**src/rtl/mips_encoder.sv**
```systemverilog
// MIPS instruction encoder: packs R/I/J field sets into 32-bit words and queues
// them, with their load addresses and per-word field-error flags, in a small FIFO.
module mips_encoder #(
  parameter int unsigned DEPTH     = 4,
  parameter logic [31:0] BASE_ADDR = 32'h0040_0000
) (
  input  logic        clk,
  input  logic        reset,
  input  logic        in_valid,
  output logic        in_ready,
  input  logic [5:0]  OpCode,
  input  logic [4:0]  Rs,
  input  logic [4:0]  Rt,
  input  logic [4:0]  Rd,
  input  logic [4:0]  shamt,
  input  logic [5:0]  funct,
  input  logic [15:0] immediate,
  input  logic [25:0] target,
  output logic        out_valid,
  input  logic        out_ready,
  output logic [31:0] Instruction,
  output logic [31:0] Address,
  output logic        FieldErr,
  output logic [7:0]  ErrCount,
  output logic [15:0] WordCount
);

  localparam int unsigned PW = (DEPTH > 1) ? $clog2(DEPTH) : 1;
  localparam int unsigned CW = PW + 1;

  logic [31:0]   instr_mem [DEPTH];
  logic [31:0]   addr_mem  [DEPTH];
  logic          err_mem   [DEPTH];

  logic [PW-1:0] wr_ptr_q, wr_ptr_d;
  logic [PW-1:0] rd_ptr_q, rd_ptr_d;
  logic [CW-1:0] count_q, count_d;
  logic [31:0]   addr_q, addr_d;
  logic [7:0]    err_cnt_q, err_cnt_d;
  logic [15:0]   word_cnt_q, word_cnt_d;

  logic          is_r, is_j;
  logic [31:0]   enc_instr;
  logic          enc_err;
  logic          accept, pop;

  assign is_r = (OpCode == 6'd0);
  assign is_j = (OpCode == 6'd2) || (OpCode == 6'd3) || (OpCode == 6'd26);

  // Format-specific packing; unused fields only feed the error flag
  always_comb begin
    enc_instr = '0;
    enc_err   = 1'b0;
    if (is_r) begin
      enc_instr = {OpCode, Rs, Rt, Rd, shamt, funct};
      enc_err   = (immediate != 16'd0) || (target != 26'd0);
    end else if (is_j) begin
      enc_instr = {OpCode, target};
      enc_err   = (Rs != 5'd0) || (Rt != 5'd0) || (Rd != 5'd0) ||
                  (shamt != 5'd0) || (funct != 6'd0) || (immediate != 16'd0);
    end else begin
      enc_instr = {OpCode, Rs, Rt, immediate};
      enc_err   = (Rd != 5'd0) || (shamt != 5'd0) || (funct != 6'd0) ||
                  (target != 26'd0);
    end
  end

  assign in_ready  = (count_q < CW'(DEPTH));
  assign out_valid = (count_q != '0);
  assign accept    = in_valid && in_ready && !reset;
  assign pop       = out_valid && out_ready && !reset;

  // Head is read straight from storage; zeroed while empty so reset reads 0
  assign Instruction = out_valid ? instr_mem[rd_ptr_q] : 32'd0;
  assign Address     = out_valid ? addr_mem[rd_ptr_q]  : 32'd0;
  assign FieldErr    = out_valid ? err_mem[rd_ptr_q]   : 1'b0;
  assign ErrCount    = err_cnt_q;
  assign WordCount   = word_cnt_q;

  always_comb begin
    wr_ptr_d   = wr_ptr_q;
    rd_ptr_d   = rd_ptr_q;
    count_d    = count_q;
    addr_d     = addr_q;
    err_cnt_d  = err_cnt_q;
    word_cnt_d = word_cnt_q;
    if (accept) begin
      wr_ptr_d   = wr_ptr_q + PW'(1);
      addr_d     = addr_q + 32'd4;
      word_cnt_d = word_cnt_q + 16'd1;
      if (enc_err && (err_cnt_q != 8'hFF)) err_cnt_d = err_cnt_q + 8'd1;
    end
    if (pop) rd_ptr_d = rd_ptr_q + PW'(1);
    case ({accept, pop})
      2'b10:   count_d = count_q + CW'(1);
      2'b01:   count_d = count_q - CW'(1);
      default: count_d = count_q;
    endcase
  end

  always_ff @(posedge clk) begin
    if (reset) begin
      wr_ptr_q   <= '0;
      rd_ptr_q   <= '0;
      count_q    <= '0;
      addr_q     <= BASE_ADDR;
      err_cnt_q  <= '0;
      word_cnt_q <= '0;
    end else begin
      wr_ptr_q   <= wr_ptr_d;
      rd_ptr_q   <= rd_ptr_d;
      count_q    <= count_d;
      addr_q     <= addr_d;
      err_cnt_q  <= err_cnt_d;
      word_cnt_q <= word_cnt_d;
    end
  end

  // Storage needs no reset: occupancy gates every read
  always_ff @(posedge clk) begin
    if (accept) begin
      instr_mem[wr_ptr_q] <= enc_instr;
      addr_mem[wr_ptr_q]  <= addr_q;
      err_mem[wr_ptr_q]   <= enc_err;
    end
  end

endmodule

```
**config.mk**
```make
export PLATFORM = ihp-sg13g2
export DESIGN_NAME = mips_encoder
export DESIGN_NICKNAME = d
export VERILOG_FILES = /design/src/rtl/mips_encoder.sv
export SDC_FILE = /design/constraint.sdc
export NUM_CORES = 1
export LEC_CHECK = 0
export BUFFER_PORTS_ARGS = -buffer_cell sg13g2_buf_4
export CORE_MARGIN = 17
export CORE_UTILIZATION = 47
export DETAILED_ROUTE_END_ITERATION = 6
export PLACE_DENSITY = 0.75
export SYNTH_ARGS = -nofsm -noshare
export SYNTH_HDL_FRONTEND = slang
export SYNTH_SLANG_ARGS = --single-unit
export TNS_END_PERCENT = 1
```
**constraint.sdc**
```tcl
create_clock -name clk -period 1.8 [get_ports clk]
set_clock_uncertainty 0.15 [all_clocks]
set_input_delay 0.18 -clock clk [delete_from_list [all_inputs] [get_ports clk]]
set_output_delay 0.18 -clock clk [all_outputs]
set_load 0.02 [all_outputs]
```
* Word level (Yosys, flattened, before mapping) *
Memory sizes are Yosys's and may differ from the RTL's. A register that Yosys moved wholly into a read port is not among the register bits.
Cells that the tools add are included.

operators by class
  $add $sub $neg = 7
  magnitude comparators = 1
  eq/ne operators = 6
  muxes and demuxes = 16
  reduce and logical (&&, ||, !) cells = 28

operators with widths
  cell                     count
  $mux W32                 2
  $mux W26                 2
  $add A32 B3 Y32 const B  1
  $reduce_bool A26 Y1      1
  $reduce_bool A5 Y1       4
  $add A16 B1 Y16 const B  1
  $reduce_bool A16 Y1      1
  $eq A6 B2 Y1 const B     2
  $mux W2                  6
  $logic_or A1 B1 Y1       11
  $add A8 B1 Y8 const B    1
  $ne A8 B8 Y1 const B     1
  $eq A6 B5 Y1 const B     1
  $logic_not A6 Y1         1
  $pmux W3 S2              1
  $reduce_bool A6 Y1       1
  $logic_and A1 B1 Y1      5
  $mux W1                  5
  $add A2 B1 Y2 const B    2
  $add A3 B1 Y3 const B    1
  $lt A3 B3 Y1 const B     1
  $reduce_bool A3 Y1       1
  $sub A3 B1 Y3 const B    1
  $eq A2 B1 Y1 const B     1
  4 further kinds          4

word-level totals
  flip-flop bits (word level) = 63
  bits in writable memories = 260
  input bits = 78
  word-level logic and storage cells = 67
  memories = 3

memories
  name       depth  bits a word  read ports  clocked after memory_dff  write ports  RTL line  source
  addr_mem   4      32           1           1                         1            32        logic [31:0] addr_mem [DEPTH];
  instr_mem  4      32           1           1                         1            31        logic [31:0] instr_mem [DEPTH];
  err_mem    4      1            1           1                         1            33        logic err_mem [DEPTH];

* Logic depth before layout (Yosys ltp) *
Gate-level depths: netlist (run 1).

  word-level depth = 10
  mapped depth = 10
  gate-level depth less buffers = 6

* Worst setup path after synthesis (run 1) *
OpenSTA, ideal clock, no wires.

  path type = reg-to-reg
  from = register word_cnt_q[1], in the netlist WordCount[1]
  to = register word_cnt_q[15], in the netlist WordCount[15]
  arrival = 1248 ps
  required time = 1530 ps
  setup slack = 282 ps
  stages on the path, launching flop included = 7
  path through = dfrbpq_1 -> nand4_1 -> or4_2 -> nor4_2 -> nand4_1 -> xor2_1 -> nor2_2

on the way
  cells in the longest elaborated chain, start to end = 1

RTL lines
  item                    RTL line  source
  from (decl)             40        logic [15:0] word_cnt_q, word_cnt_d;
  from (signal assigned)  115       word_cnt_q <= word_cnt_d;
  $add A16 B1 Y16         90        word_cnt_d = word_cnt_q + 16'd1;

Every way passes these cells.
A chain may end at the register's enable or synchronous reset.

* Worst setup path after layout (run 1) *
  from = input port OpCode[4]
  to = memory instr_mem[0][6]

on the way
  cells in the longest elaborated chain, start to end = 5

RTL lines
  item                             RTL line  source
  from (decl)                      11        input logic [5:0] OpCode,
  $eq A6 B2 Y1                     48        assign is_j = (OpCode == 6'd2) || (OpCode == 6'd3) || (OpCode == 6'd26);
  $logic_or A1 B1 Y1 (2 in a row)  48
  $mux W26                         57        end else if (is_j) begin
  $mux W26 (*)                     54        if (is_r) begin
  to (decl)                        31

Every way passes the cells marked *; elsewhere a longest branch is shown, timed or not.

==> run_results.csv, run 1 <==
group,metric,value,unit
global_routing,grt_pass1_vias,11200,
cts,htree_levels,3,
detailed_routing,via_per_inst,5.63,
final_layout,drive_above_1_share,15.2,%
placed_design,numPortBuffers,166,
timing,finalCriticalPeriod,1.71,ns
setup_path,slowest_stage,"dlygate4sd3_1",
timing,fanout_violations,0,
power,pwr-share-seq,57.6,%
global_routing,grt_pass1_wl,78.3,mm
detailed_routing,dr.pass1.iters,4,
cts,cts-root-buf,"buf_8",
setup_path,required,1.83,ns
min_path,holdPathStages,3,
power,power.leakage,1680,nW
power,irDropWorstVdd,24.7,mV
final_layout,nets,1940,
synthesis,ys_types,35,
timing,setup_viol,0,
setup_path,regToRegSetupSlack,0.15,ns
detailed_routing,wl_metal4,958,um
timing,worst_pin_slew,0.339,ns
floorplan,fp.dieH,276,um
final_layout,n_antenna_cell,0,
power,sw_frac_of_total,17.7,%
power,pwr-share-clk,29.6,%
floorplan,fp.dieW,276,um
setup_path,cp_max_fo,8,
cts,clockBufferDepth,3,
floorplan,start_util,47.9,%
global_routing,antenna_found_initial,0,
synthesis,avgSynthCellArea,21.4,sq um
cts,cts_made_buffers,49,
detailed_routing,wl_metal2,28.1,mm
synthesis,synthCells,1289,
timing,max_freq,0.584,GHz
timing,max_slew_margin,86.5,%
run,max_cap_viol_count,0,
status,status,"finished clean",
floorplan,coreArea,57500,sq um
global_routing,grt_usage,8.63,%
synthesis,synth_flop_cell,"dfrbpq_1",
global_routing,gr-total-overflow,0,
setup_path,crit_family,"buffers and inverters",
detailed_routing,drtIter0Drc,438,
setup_path,r2r_cells,7,
cts,clk_latency,0.31,ns
placed_design,dpl.cell_count,1800,
synthesis,synth_area_leaders,"dfrbpq_1, mux2_1, mux4_1",
synthesis,synth_top_area_cell,"dfrbpq_1",
placed_design,hpwl,39.8,mm
cts,cts_tree,"done",
setup_path,max_stage_delay,0.35,ns
detailed_routing,wirelength,50.2,mm
detailed_routing,dr_wl_metal3,21.1,mm
setup_path,crit_arrival,1.74,ns
setup_path,crit_path_cell_trace,"dlygate4sd3_1 > buf_4 > nand3b_1 > nor2b_2 > nor2_1 > buf_8 > buf_1 > a22oi_1 > o21ai_1 > o21ai_1",
power,p_int,0.0157,W
power,combPwrFrac,12.8,%
floorplan,placementRows,63,
timing,hold_viol,0,
synthesis,yosysTopAreaCellShare,56.1,%
setup_path,path_depth,10,
timing,rsz0062_at_grt,"no",
detailed_routing,post_drt_wl_per_cell,26.9,um
setup_path,critPathMostFrequentCell,"o21ai_1",
synthesis,synth_area,27500,sq um
min_path,hold_path.class,"input pin to flop",
setup_path,start_kind,"input pin",
power,power.density,551,nW/um^2
setup_path,criticalPathCategory,"input pin to flop",
floorplan,taps,0,
timing,timing.hold.ws,0.0688,ns
global_routing,grt_max_degree,9,
floorplan,io_pins,169,
synthesis,yosysWarningCount,1,
cts,clkSinkCount,315,
floorplan,die_area,76200,sq um
detailed_routing,via_count,10500,
synthesis,ys_ff_latch,315,
power,power.switching,0.00337,W
timing,period_share,95.1,%
final_layout,area_growth,25.9,%
placed_design,place_congestion,0.517,
timing,finalSetupTns,0,ns
synthesis,synthTopCellsByCount,"dfrbpq_1, mux2_1, nand2_1",
synthesis,yosysMostFrequentCell,"dfrbpq_1",
final_layout,stdcell_count,1861,
synthesis,ys_seq_area_share,56.1,%
cts,cts.reportedPaths.clkPinSlew,0.03,ns
timing,finalMaxSlewViolations,0,
detailed_routing,final_antenna_net_count,0,
setup_path,end_kind,"flop",
setup_path,crit_buf_inv,4,
detailed_routing,drc,0,
path summary, 6_finish.rpt:
path                          from          endpoint
setup / recovery         OpCode[4]   instr_mem[0][6]
hold / removal          target[20]  instr_mem[1][20]
setup reg to reg         addr_q[5]        addr_q[19]
hold reg to reg   instr_mem[0][18]  instr_mem[0][18]
layout make-up:
class | instances | area [sq um]
fillers | 2796 | 22800
flip-flops and latches | 315 | 15400
multi-input cells | 806 | 10700
repair buffers | 331 | 3940
tie cells | 317 | 2300
clock buffers | 50 | 2070
inverters | 42 | 229
placed cells by master, fill, tap and decap left out, drive strengths merged, types with 3 or more instances in the layout:
| master | netlist | routed |
|---|---|---|
| buf | 124 | 372 |
| nor2b | 18 | 18 |
| a22oi | 18 | 18 |
| mux4 | 63 | 63 |
| nor2 | 71 | 71 |
| xor2 | 34 | 34 |
| tiehi | 1 | 315 |
| nand3 | 24 | 24 |
| dlygate4sd3 | 0 | 9 |
| nand2b | 4 | 4 |
| dfrbpq | 315 | 315 |
| o21ai | 124 | 124 |
| mux2 | 153 | 153 |
| a21o | 3 | 3 |
| and4 | 4 | 4 |
| xnor2 | 18 | 18 |
| nand2 | 129 | 129 |
| inv | 42 | 42 |
| nor3 | 8 | 8 |
| nand4 | 16 | 16 |
| nor4 | 22 | 22 |
| a21oi | 15 | 15 |
| and2 | 72 | 72 |
worst reg2reg max path: cells and delay by family (launching register included):
| family | cells | stage delay (ns) |
|---|---|---|
| buffers and inverters | 1 | 0.15 |
| AND/OR/NAND/NOR | 5 | 0.83 |
| flip-flops | 1 | 0.26 |
| XOR/XNOR | 1 | 0.12 |
flip-flops by register name (all words and copies together), names as in the netlist, named ones only:
name and cells:
addr_q 30, err_mem 4, wr_ptr_q 2, ErrCount 8, instr_mem 128, rd_ptr_q 2, addr_mem 120, WordCount 16
count_q 3
power by group through the flow:
stage               registers (W)  clock network, W  logic [W]
global placement           0.0111                 0    0.00237
finish                     0.0110           0.00564    0.00245
global route               0.0111           0.00596    0.00265
detailed placement         0.0111                 0    0.00242
floorplan                  0.0110                 0    0.00168
CTS                        0.0110           0.00570    0.00245
through the flow:
step	power, W	cell area (sq um)	util [%]	setup slack [ns]
CTS	0.0192	34600	60.2	0.0168
global placement	0.0134	32400	56.3	0.0437
finish	0.0191	34700	60.3	0.0873
floorplan	0.0126	29800	-	0.282
global route	0.0197	34700	60.3	0.00398
detailed placement	0.0135	32400	56.3	0.0521
layer usage:
| metal | GRT usage [%] | share of wire (%) |
|---|---|---|
| Metal2 | 21.9 | 56 |
| Metal3 | 13.3 | 42 |
| Metal4 | 0.141 | 1.9 |
| Metal5 | 0 | 0 |
logic make-up after synthesis:
group | Yosys count | synth area share [%]
AND/OR/NAND/NOR | 376 | 11.6
flip-flops | 315 | 56.1
multiplexers | 216 | 18.8
buffers and inverters | 166 | 5.19
AO/OA/AOI/OAI | 162 | 5.53
XOR/XNOR | 52 | 2.74
other | 2 | 0.0527
timing repair:
action	4_1_cts	5_1_grt
resized for setup	3	7
endpoints found under the hold margin	31	0
hold buffers	9	0
setup buffers	0	2
pin swaps	0	1
setup endpoints to repair	36	71
No activity file was read; power rests on OpenSTA's default activity.
==> inputs of run 2 (changes only) <==
--- a/config.mk
+++ b/config.mk
@@ -5,11 +5,12 @@
 export SDC_FILE = /design/constraint.sdc
 export NUM_CORES = 1
 export LEC_CHECK = 0
+export ABC_AREA = 1
 export BUFFER_PORTS_ARGS = -buffer_cell sg13g2_buf_4
 export CORE_MARGIN = 17
-export CORE_UTILIZATION = 47
+export CORE_UTILIZATION = 45
 export DETAILED_ROUTE_END_ITERATION = 6
-export PLACE_DENSITY = 0.75
+export PLACE_DENSITY = 0.72
 export SYNTH_ARGS = -nofsm -noshare
 export SYNTH_HDL_FRONTEND = slang
 export SYNTH_SLANG_ARGS = --single-unit
==> run 2 against run 1 <==
Against the previous run:
- wire length up 15%
- first-iteration DRC count rose by 35%
- power up 4.2%
- synthesized cell count up 40%
- critical path type unchanged
==> run_results.csv, run 2 <==
group,metric,value,unit
timing,worst_pin_slew,0.359,ns
synthesis,yosysWarningCount,1,
placed_design,place_congestion,0.523,
synthesis,ys_types,26,
timing,setup_ws,0.0311,ns
min_path,holdPathStages,4,
global_routing,grt_pass1_wl,90.8,mm
timing,finalCriticalPeriod,1.77,ns
global_routing,grt_pass1_vias,13900,
synthesis,yosysTopAreaCellShare,55.8,%
detailed_routing,via_per_inst,5.50,
floorplan,taps,0,
run,max_cap_viol_count,0,
detailed_routing,post_drt_wl_per_cell,23.1,um
detailed_routing,drc,0,
min_path,hp-start,"OpCode[3]",
power,power.leakage,1770,nW
cts,clkSinkCount,315,
cts,clk_latency,0.30,ns
synthesis,avgSynthCellArea,15.3,sq um
synthesis,ys_seq_area_share,55.8,%
placed_design,hpwl,45.7,mm
setup_path,cp_max_fo,4,
detailed_routing,via_count,13700,
synthesis,synthTopCellsByCount,"a21oi_1, dfrbpq_1, nor2_1",
global_routing,antenna_found_initial,0,
synthesis,synth_area_leaders,"dfrbpq_1, a21oi_1, nor2_1",
setup_path,crit_arrival,1.78,ns
cts,htree_levels,3,
final_layout,final_common_cell,"a21oi_1",
floorplan,die_area,79400,sq um
synthesis,synth_area,27600,sq um
final_layout,mostFrequentLayoutCells,"a21oi_1, tiehi, dfrbpq_1, nor2_1, buf_1",
detailed_routing,dr.pass1.iters,5,
synthesis,synth_flop_cell,"dfrbpq_1",
power,irDropWorstVdd,12.7,mV
cts,clockBufferDepth,3,
final_layout,n_antenna_cell,0,
placed_design,pre_cts_slack,-0.319,ns
final_layout,drive_above_1_share,13.1,%
synthesis,yosysMostFrequentCell,"a21oi_1",
floorplan,placementRows,65,
timing,setup_viol,0,
setup_path,timing.rr.start,"count_q[2]",
setup_path,rr_endpoint,"addr_q[28]",
min_path,hold_path.class,"input pin to flop",
floorplan,io_pins,169,
cts,cts_tree,"done",
cts,cts.reportedPaths.clkPinSlew,0.03,ns
timing,hold_viol,0,
cts,cts_made_buffers,49,
final_layout,largest_reg_flops,128,
min_path,min_delay_worst_endpoint,"instr_mem[3][29]",
synthesis,synthCells,1808,
detailed_routing,wirelength,57.6,mm
detailed_routing,final_antenna_net_count,0,
setup_path,regToRegSetupSlack,0.07,ns
placed_design,numPortBuffers,166,
setup_path,end_kind,"flop",
final_layout,final_util,59.6,%
global_routing,grt_max_degree,9,
timing,max_freq,0.565,GHz
timing,max_slew_margin,85.7,%
global_routing,gr-total-overflow,0,
synthesis,ys_ff_latch,315,
setup_path,required,1.81,ns
final_layout,reg.largest.list,"instr_mem (128), addr_mem (120), addr_q (30)",
synthesis,synth_top_area_cell,"dfrbpq_1",
final_layout,regMostFlops,"instr_mem",
final_layout,nets,2570,
detailed_routing,drtIter0Drc,591,
final_layout,area_growth,31.0,%
floorplan,fp.dieW,282,um
floorplan,start_util,45.5,%
cts,cts-root-buf,"buf_8",
power,power.density,549,nW/um^2
timing,period_share,98.3,%
floorplan,coreArea,60700,sq um
timing,rsz0062_at_grt,"yes",
floorplan,fp.dieH,282,um
status,status,"finished clean",
setup_path,r2r_cells,11,
setup_path,criticalPathCategory,"input pin to flop",
setup_path,start_kind,"input pin",
timing,fanout_violations,0,
timing,finalMaxSlewViolations,0,
global_routing,grt_usage,9.36,%
## run 2: cell types whose count changed after synthesis, moves of 57 or more
cell / delta
mux2_1: -151
nor2_1: +209
mux4_1: -63
a21oi_1: +343
and2_1: -71
nand2b_1: +132
inv_1: +128
buf_1: +57
## run 2: what timing repair did
action / CTS / global route
setup buffers: 0 / 4
gates resized for setup: 9 / 37
setup endpoints to repair: 17 / 83
pin swaps: 0 / 4
endpoints found under the hold margin: 15 / 0
hold buffers: 7 / 0
## run 2: layout make-up
| class | instances | area [sq um] |
|---|---|---|
| multi-input combinational | 1198 | 10400 |
| clock buffer | 50 | 2070 |
| tie | 317 | 2300 |
| inverter | 171 | 938 |
| fill | 3214 | 24500 |
| timing repair buffer | 440 | 5010 |
| sequential | 315 | 15400 |
## run 2: cell families after synthesis
family                 count (synthesis)  share of synthesized area [%]
XOR/XNOR                               4                          0.210
flip-flops                           315                           55.8
multiplexers                           2                          0.131
buffers and inverters                293                           6.60
other                                  2                         0.0525
AO/OA/AOI/OAI                        516                           17.0
AND/OR/NAND/NOR                      676                           20.1
## run 2: metrics by stage
| step | setup TNS [ns] | cell area [sq um] | total power (W) | hold WS, ns | instances |
|---|---|---|---|---|---|
| global route | -0.477 | 36200 | 0.0206 | 0.0212 | 2491 |
| finish | 0 | 36200 | 0.0199 | 0.0455 | 2491 |
| global placement | -3.28 | 33800 | 0.0141 | 0.127 | 2429 |
| detailed placement | -3.30 | 33800 | 0.0142 | 0.135 | 2430 |
| CTS | 0 | 36100 | 0.0199 | 0.0183 | 2487 |
| floorplan | -0.236 | 29900 | 0.0132 | 0.118 | 2123 |
## run 2: worst max path at each step
stage	end	depth (start not counted)	startpoint
floorplan	addr_q[28]	11	reset
global placement	ErrCount[1]	12	Rt[2]
detailed placement	ErrCount[2]	14	OpCode[5]
CTS	Instruction[16]	8	flop
global route	addr_q[28]	11	count_q[2]
finish	ErrCount[0]	12	Rt[2]
## run 2: layer usage
layer	share of wire, %	up-vias	track usage (%)	routed length, um
Metal4	2.6	0	0.114	1510
Metal1	-	7286	-	-
Metal2	52	6147	22.8	30200
Metal3	45	260	15.3	25900
Metal5	0	-	0	0
## run 2: report_power, final
group / switching [W] / internal (W)
logic: 0.00133 / 0.00120
clock network: 0.00201 / 0.00367
registers: 0.000411 / 0.0113
## run 2: worst max-delay path, cell delays in order
cell      delay (ns)
buf_4           0.06
nor4_1          0.15
nand2_1         0.09
o21ai_1         0.27
nand4_1         0.33
o21ai_1         0.16
nand2b_1        0.14
buf_4           0.12
nand2_2         0.05
buf_2           0.09
nor2_1          0.04
nor3_1          0.10
==> inputs of run 3 (changes only) <==
--- a/config.mk
+++ b/config.mk
@@ -8,9 +8,11 @@
 export ABC_AREA = 1
 export BUFFER_PORTS_ARGS = -buffer_cell sg13g2_buf_4
 export CORE_MARGIN = 17
-export CORE_UTILIZATION = 45
+export CORE_UTILIZATION = 25
 export DETAILED_ROUTE_END_ITERATION = 6
-export PLACE_DENSITY = 0.72
+export GPL_TIMING_DRIVEN = 0
+export PLACE_DENSITY = 0.48
+export SETUP_SLACK_MARGIN = 0.05
 export SYNTH_ARGS = -nofsm -noshare
 export SYNTH_HDL_FRONTEND = slang
 export SYNTH_SLANG_ARGS = --single-unit
==> run 3 against run 2 <==
Against the previous run:
- the run now ends with setup timing unresolved
- wire length is 36% higher
- sequential cell count stayed put
- clock power is 9.2% higher
- highest routed layer is now Metal5
==> run_results.csv, run 3 (same netlist as run 2, synthesis figures left out) <==
group,metric,value,unit
detailed_routing,wirelength,78.6,mm
detailed_routing,wl_metal2,41.7,mm
detailed_routing,wl_metal4,1.29,mm
setup_path,setup.worst_path.start,"count_q[2]",
power,irDropWorstVdd,14.6,mV
detailed_routing,via_count,14000,
placed_design,dpl.cell_count,2404,
detailed_routing,final_antenna_net_count,0,
floorplan,placementRows,87,
setup_path,critPathMostFrequentCell,"buf_2",
setup_path,regToRegSetupSlack,-0.12,ns
final_layout,largest_reg_flops,128,
final_layout,reg.largest.list,"instr_mem (128), addr_mem (120), addr_q (30)",
final_layout,final_common_cell,"tiehi",
placed_design,numPortBuffers,165,
floorplan,coreArea,109000,sq um
placed_design,place_congestion,0.498,
run,max_cap_viol_count,0,
setup_path,rr_endpoint,"addr_q[7]",
power,power.leakage,4690,nW
global_routing,gr-total-overflow,0,
status,status,"finished with violations",
final_layout,stdcell_count,2500,
timing,fanout_violations,0,
cts,htree_levels,3,
detailed_routing,dr_wl_metal3,35.6,mm
floorplan,fp.dieW,367,um
detailed_routing,drtIter0Drc,668,
cts,cts_tree,"done",
placed_design,hpwl,61.6,mm
detailed_routing,via_per_inst,5.61,
setup_path,crit_path_cell_trace,"nor3_2 > buf_8 > nand3_1 > buf_1 > buf_1 > buf_1 > buf_1 > buf_1 > buf_2 > buf_2 > buf_2 > buf_2 > buf_2 > buf_2 > buf_1 > buf_2 > nor2_2 > nor2_2 > nor3_2",
floorplan,io_pins,169,
global_routing,grt_usage,7.55,%
global_routing,grt_pass1_wl,115,mm
global_routing,antenna_found_initial,0,
final_layout,mostFrequentLayoutCells,"tiehi, a21oi_1, dfrbpq_1, nor2_1, buf_4",
timing,max_freq,0.522,GHz
timing,setup_ws,-0.117,ns
timing,period_share,107,%
global_routing,grt_max_degree,9,
setup_path,required,1.79,ns
detailed_routing,post_drt_wl_per_cell,31.4,um
setup_path,end_kind,"flop",
cts,clk_latency,0.27,ns
detailed_routing,top_layer,"Metal5",
detailed_routing,drc,0,
global_routing,grt_pass1_vias,14800,
final_layout,area_growth,36.8,%
setup_path,max_stage_delay,0.18,ns
cts,clockBufferDepth,3,
setup_path,start_kind,"flop",
timing,finalCriticalPeriod,1.92,ns
setup_path,crit_arrival,1.90,ns
timing,timing.hold.ws,0.0637,ns
floorplan,die_area,134000,sq um
floorplan,taps,0,
cts,cts_made_buffers,49,
timing,rsz0062_at_grt,"yes",
final_layout,drive_above_1_share,19.6,%
power,power.density,549,nW/um^2
status,violations,"setup timing",
cts,clkSinkCount,315,
floorplan,fp.dieH,367,um
setup_path,r2r_cells,19,
final_layout,nets,2579,
timing,setup_viol,10,
setup_path,timing.rr.start,"count_q[2]",
floorplan,start_util,25.3,%
cts,cts.reportedPaths.clkPinSlew,0.03,ns
setup_path,cp_max_fo,3,
timing,max_slew_margin,84.6,%
cts,cts-root-buf,"buf_16",
final_layout,regMostFlops,"instr_mem",
setup_path,worstSetupEndpoint,"addr_q[7]",
timing,worst_pin_slew,0.386,ns
timing,finalMaxSlewViolations,0,
min_path,hold_path.class,"input pin to flop",
detailed_routing,dr.pass1.iters,4,
final_layout,n_antenna_cell,0,
setup_path,slowest_stage,"dfrbpq_2",
setup_path,criticalPathCategory,"flop to flop",
timing,hold_viol,0,
## run 3: what timing repair did
| action | in CTS | in global routing |
|---|---|---|
| gates resized for setup | 242 | 174 |
| setup endpoints to repair | 350 | 270 |
| setup buffers | 33 | 4 |
| pin swaps | 27 | 41 |
| gates cloned | 0 | 0 |
| hold endpoints to repair | 26 | 0 |
| hold buffers | 11 | 0 |
## run 3: critical path, delay by kind of cell (launching register included)
family,cells,cell delay (ns)
buf+inv,14,0.99
flops,1,0.18
simple gates,5,0.46
## run 3: layout make-up
type                            count  area, sq um
Buffer                            121         1170
Sequential cell                   315        15400
Fill cell                        7128        71400
Clock buffer                       50         2270
Timing Repair Buffer              328         4830
Inverter                          171          969
Tie cell                          317         2300
Multi-Input combinational cell   1198        10800
## run 3: power by group
part / total (W) / switching, W / internal [W]
sequential: 0.0117 / 0.000393 / 0.0113
combinational: 0.00291 / 0.00152 / 0.00138
clock: 0.00620 / 0.00216 / 0.00404
total: 0.0208 / 0.00407 / 0.0167
## run 3: how the worst min path moves through the flow
stage                         start  depth (start not counted)               end  slack [ns]
global placement         addr_q[14]                          2   addr_mem[2][14]        0.13
floorplan                addr_q[14]                          2   addr_mem[2][14]        0.12
detailed placement  addr_mem[0][16]                          2   addr_mem[0][16]        0.14
CTS                           Rt[3]                          3  instr_mem[1][19]        0.05
global route                  reset                          4              flop        0.05
finish                        reset                          4       rd_ptr_q[0]        0.06
## run 3: through the flow
step | cell area [sq um] | setup TNS, ns | worst slack [ns] | total power, W | util, %
after floorplan | 29900 | -0.236 | -0.0891 | 0.0132 | -
after global placement | 32300 | -99.94 | -0.830 | 0.0141 | 29.6
after detailed placement | 33200 | -164.55 | -0.916 | 0.0143 | 30.4
after CTS | 36900 | -0.509 | -0.104 | 0.0207 | 33.8
after global routing | 37800 | -2.54 | -0.231 | 0.0215 | 34.6
final | 37800 | -0.611 | -0.117 | 0.0208 | 34.6
## run 3: routing by layer
layer   vias up  GRT usage [%]
Metal5        -              0
Metal1     7316              -
Metal4        4          0.188
Metal3      206           12.5
Metal2     6507           18.0
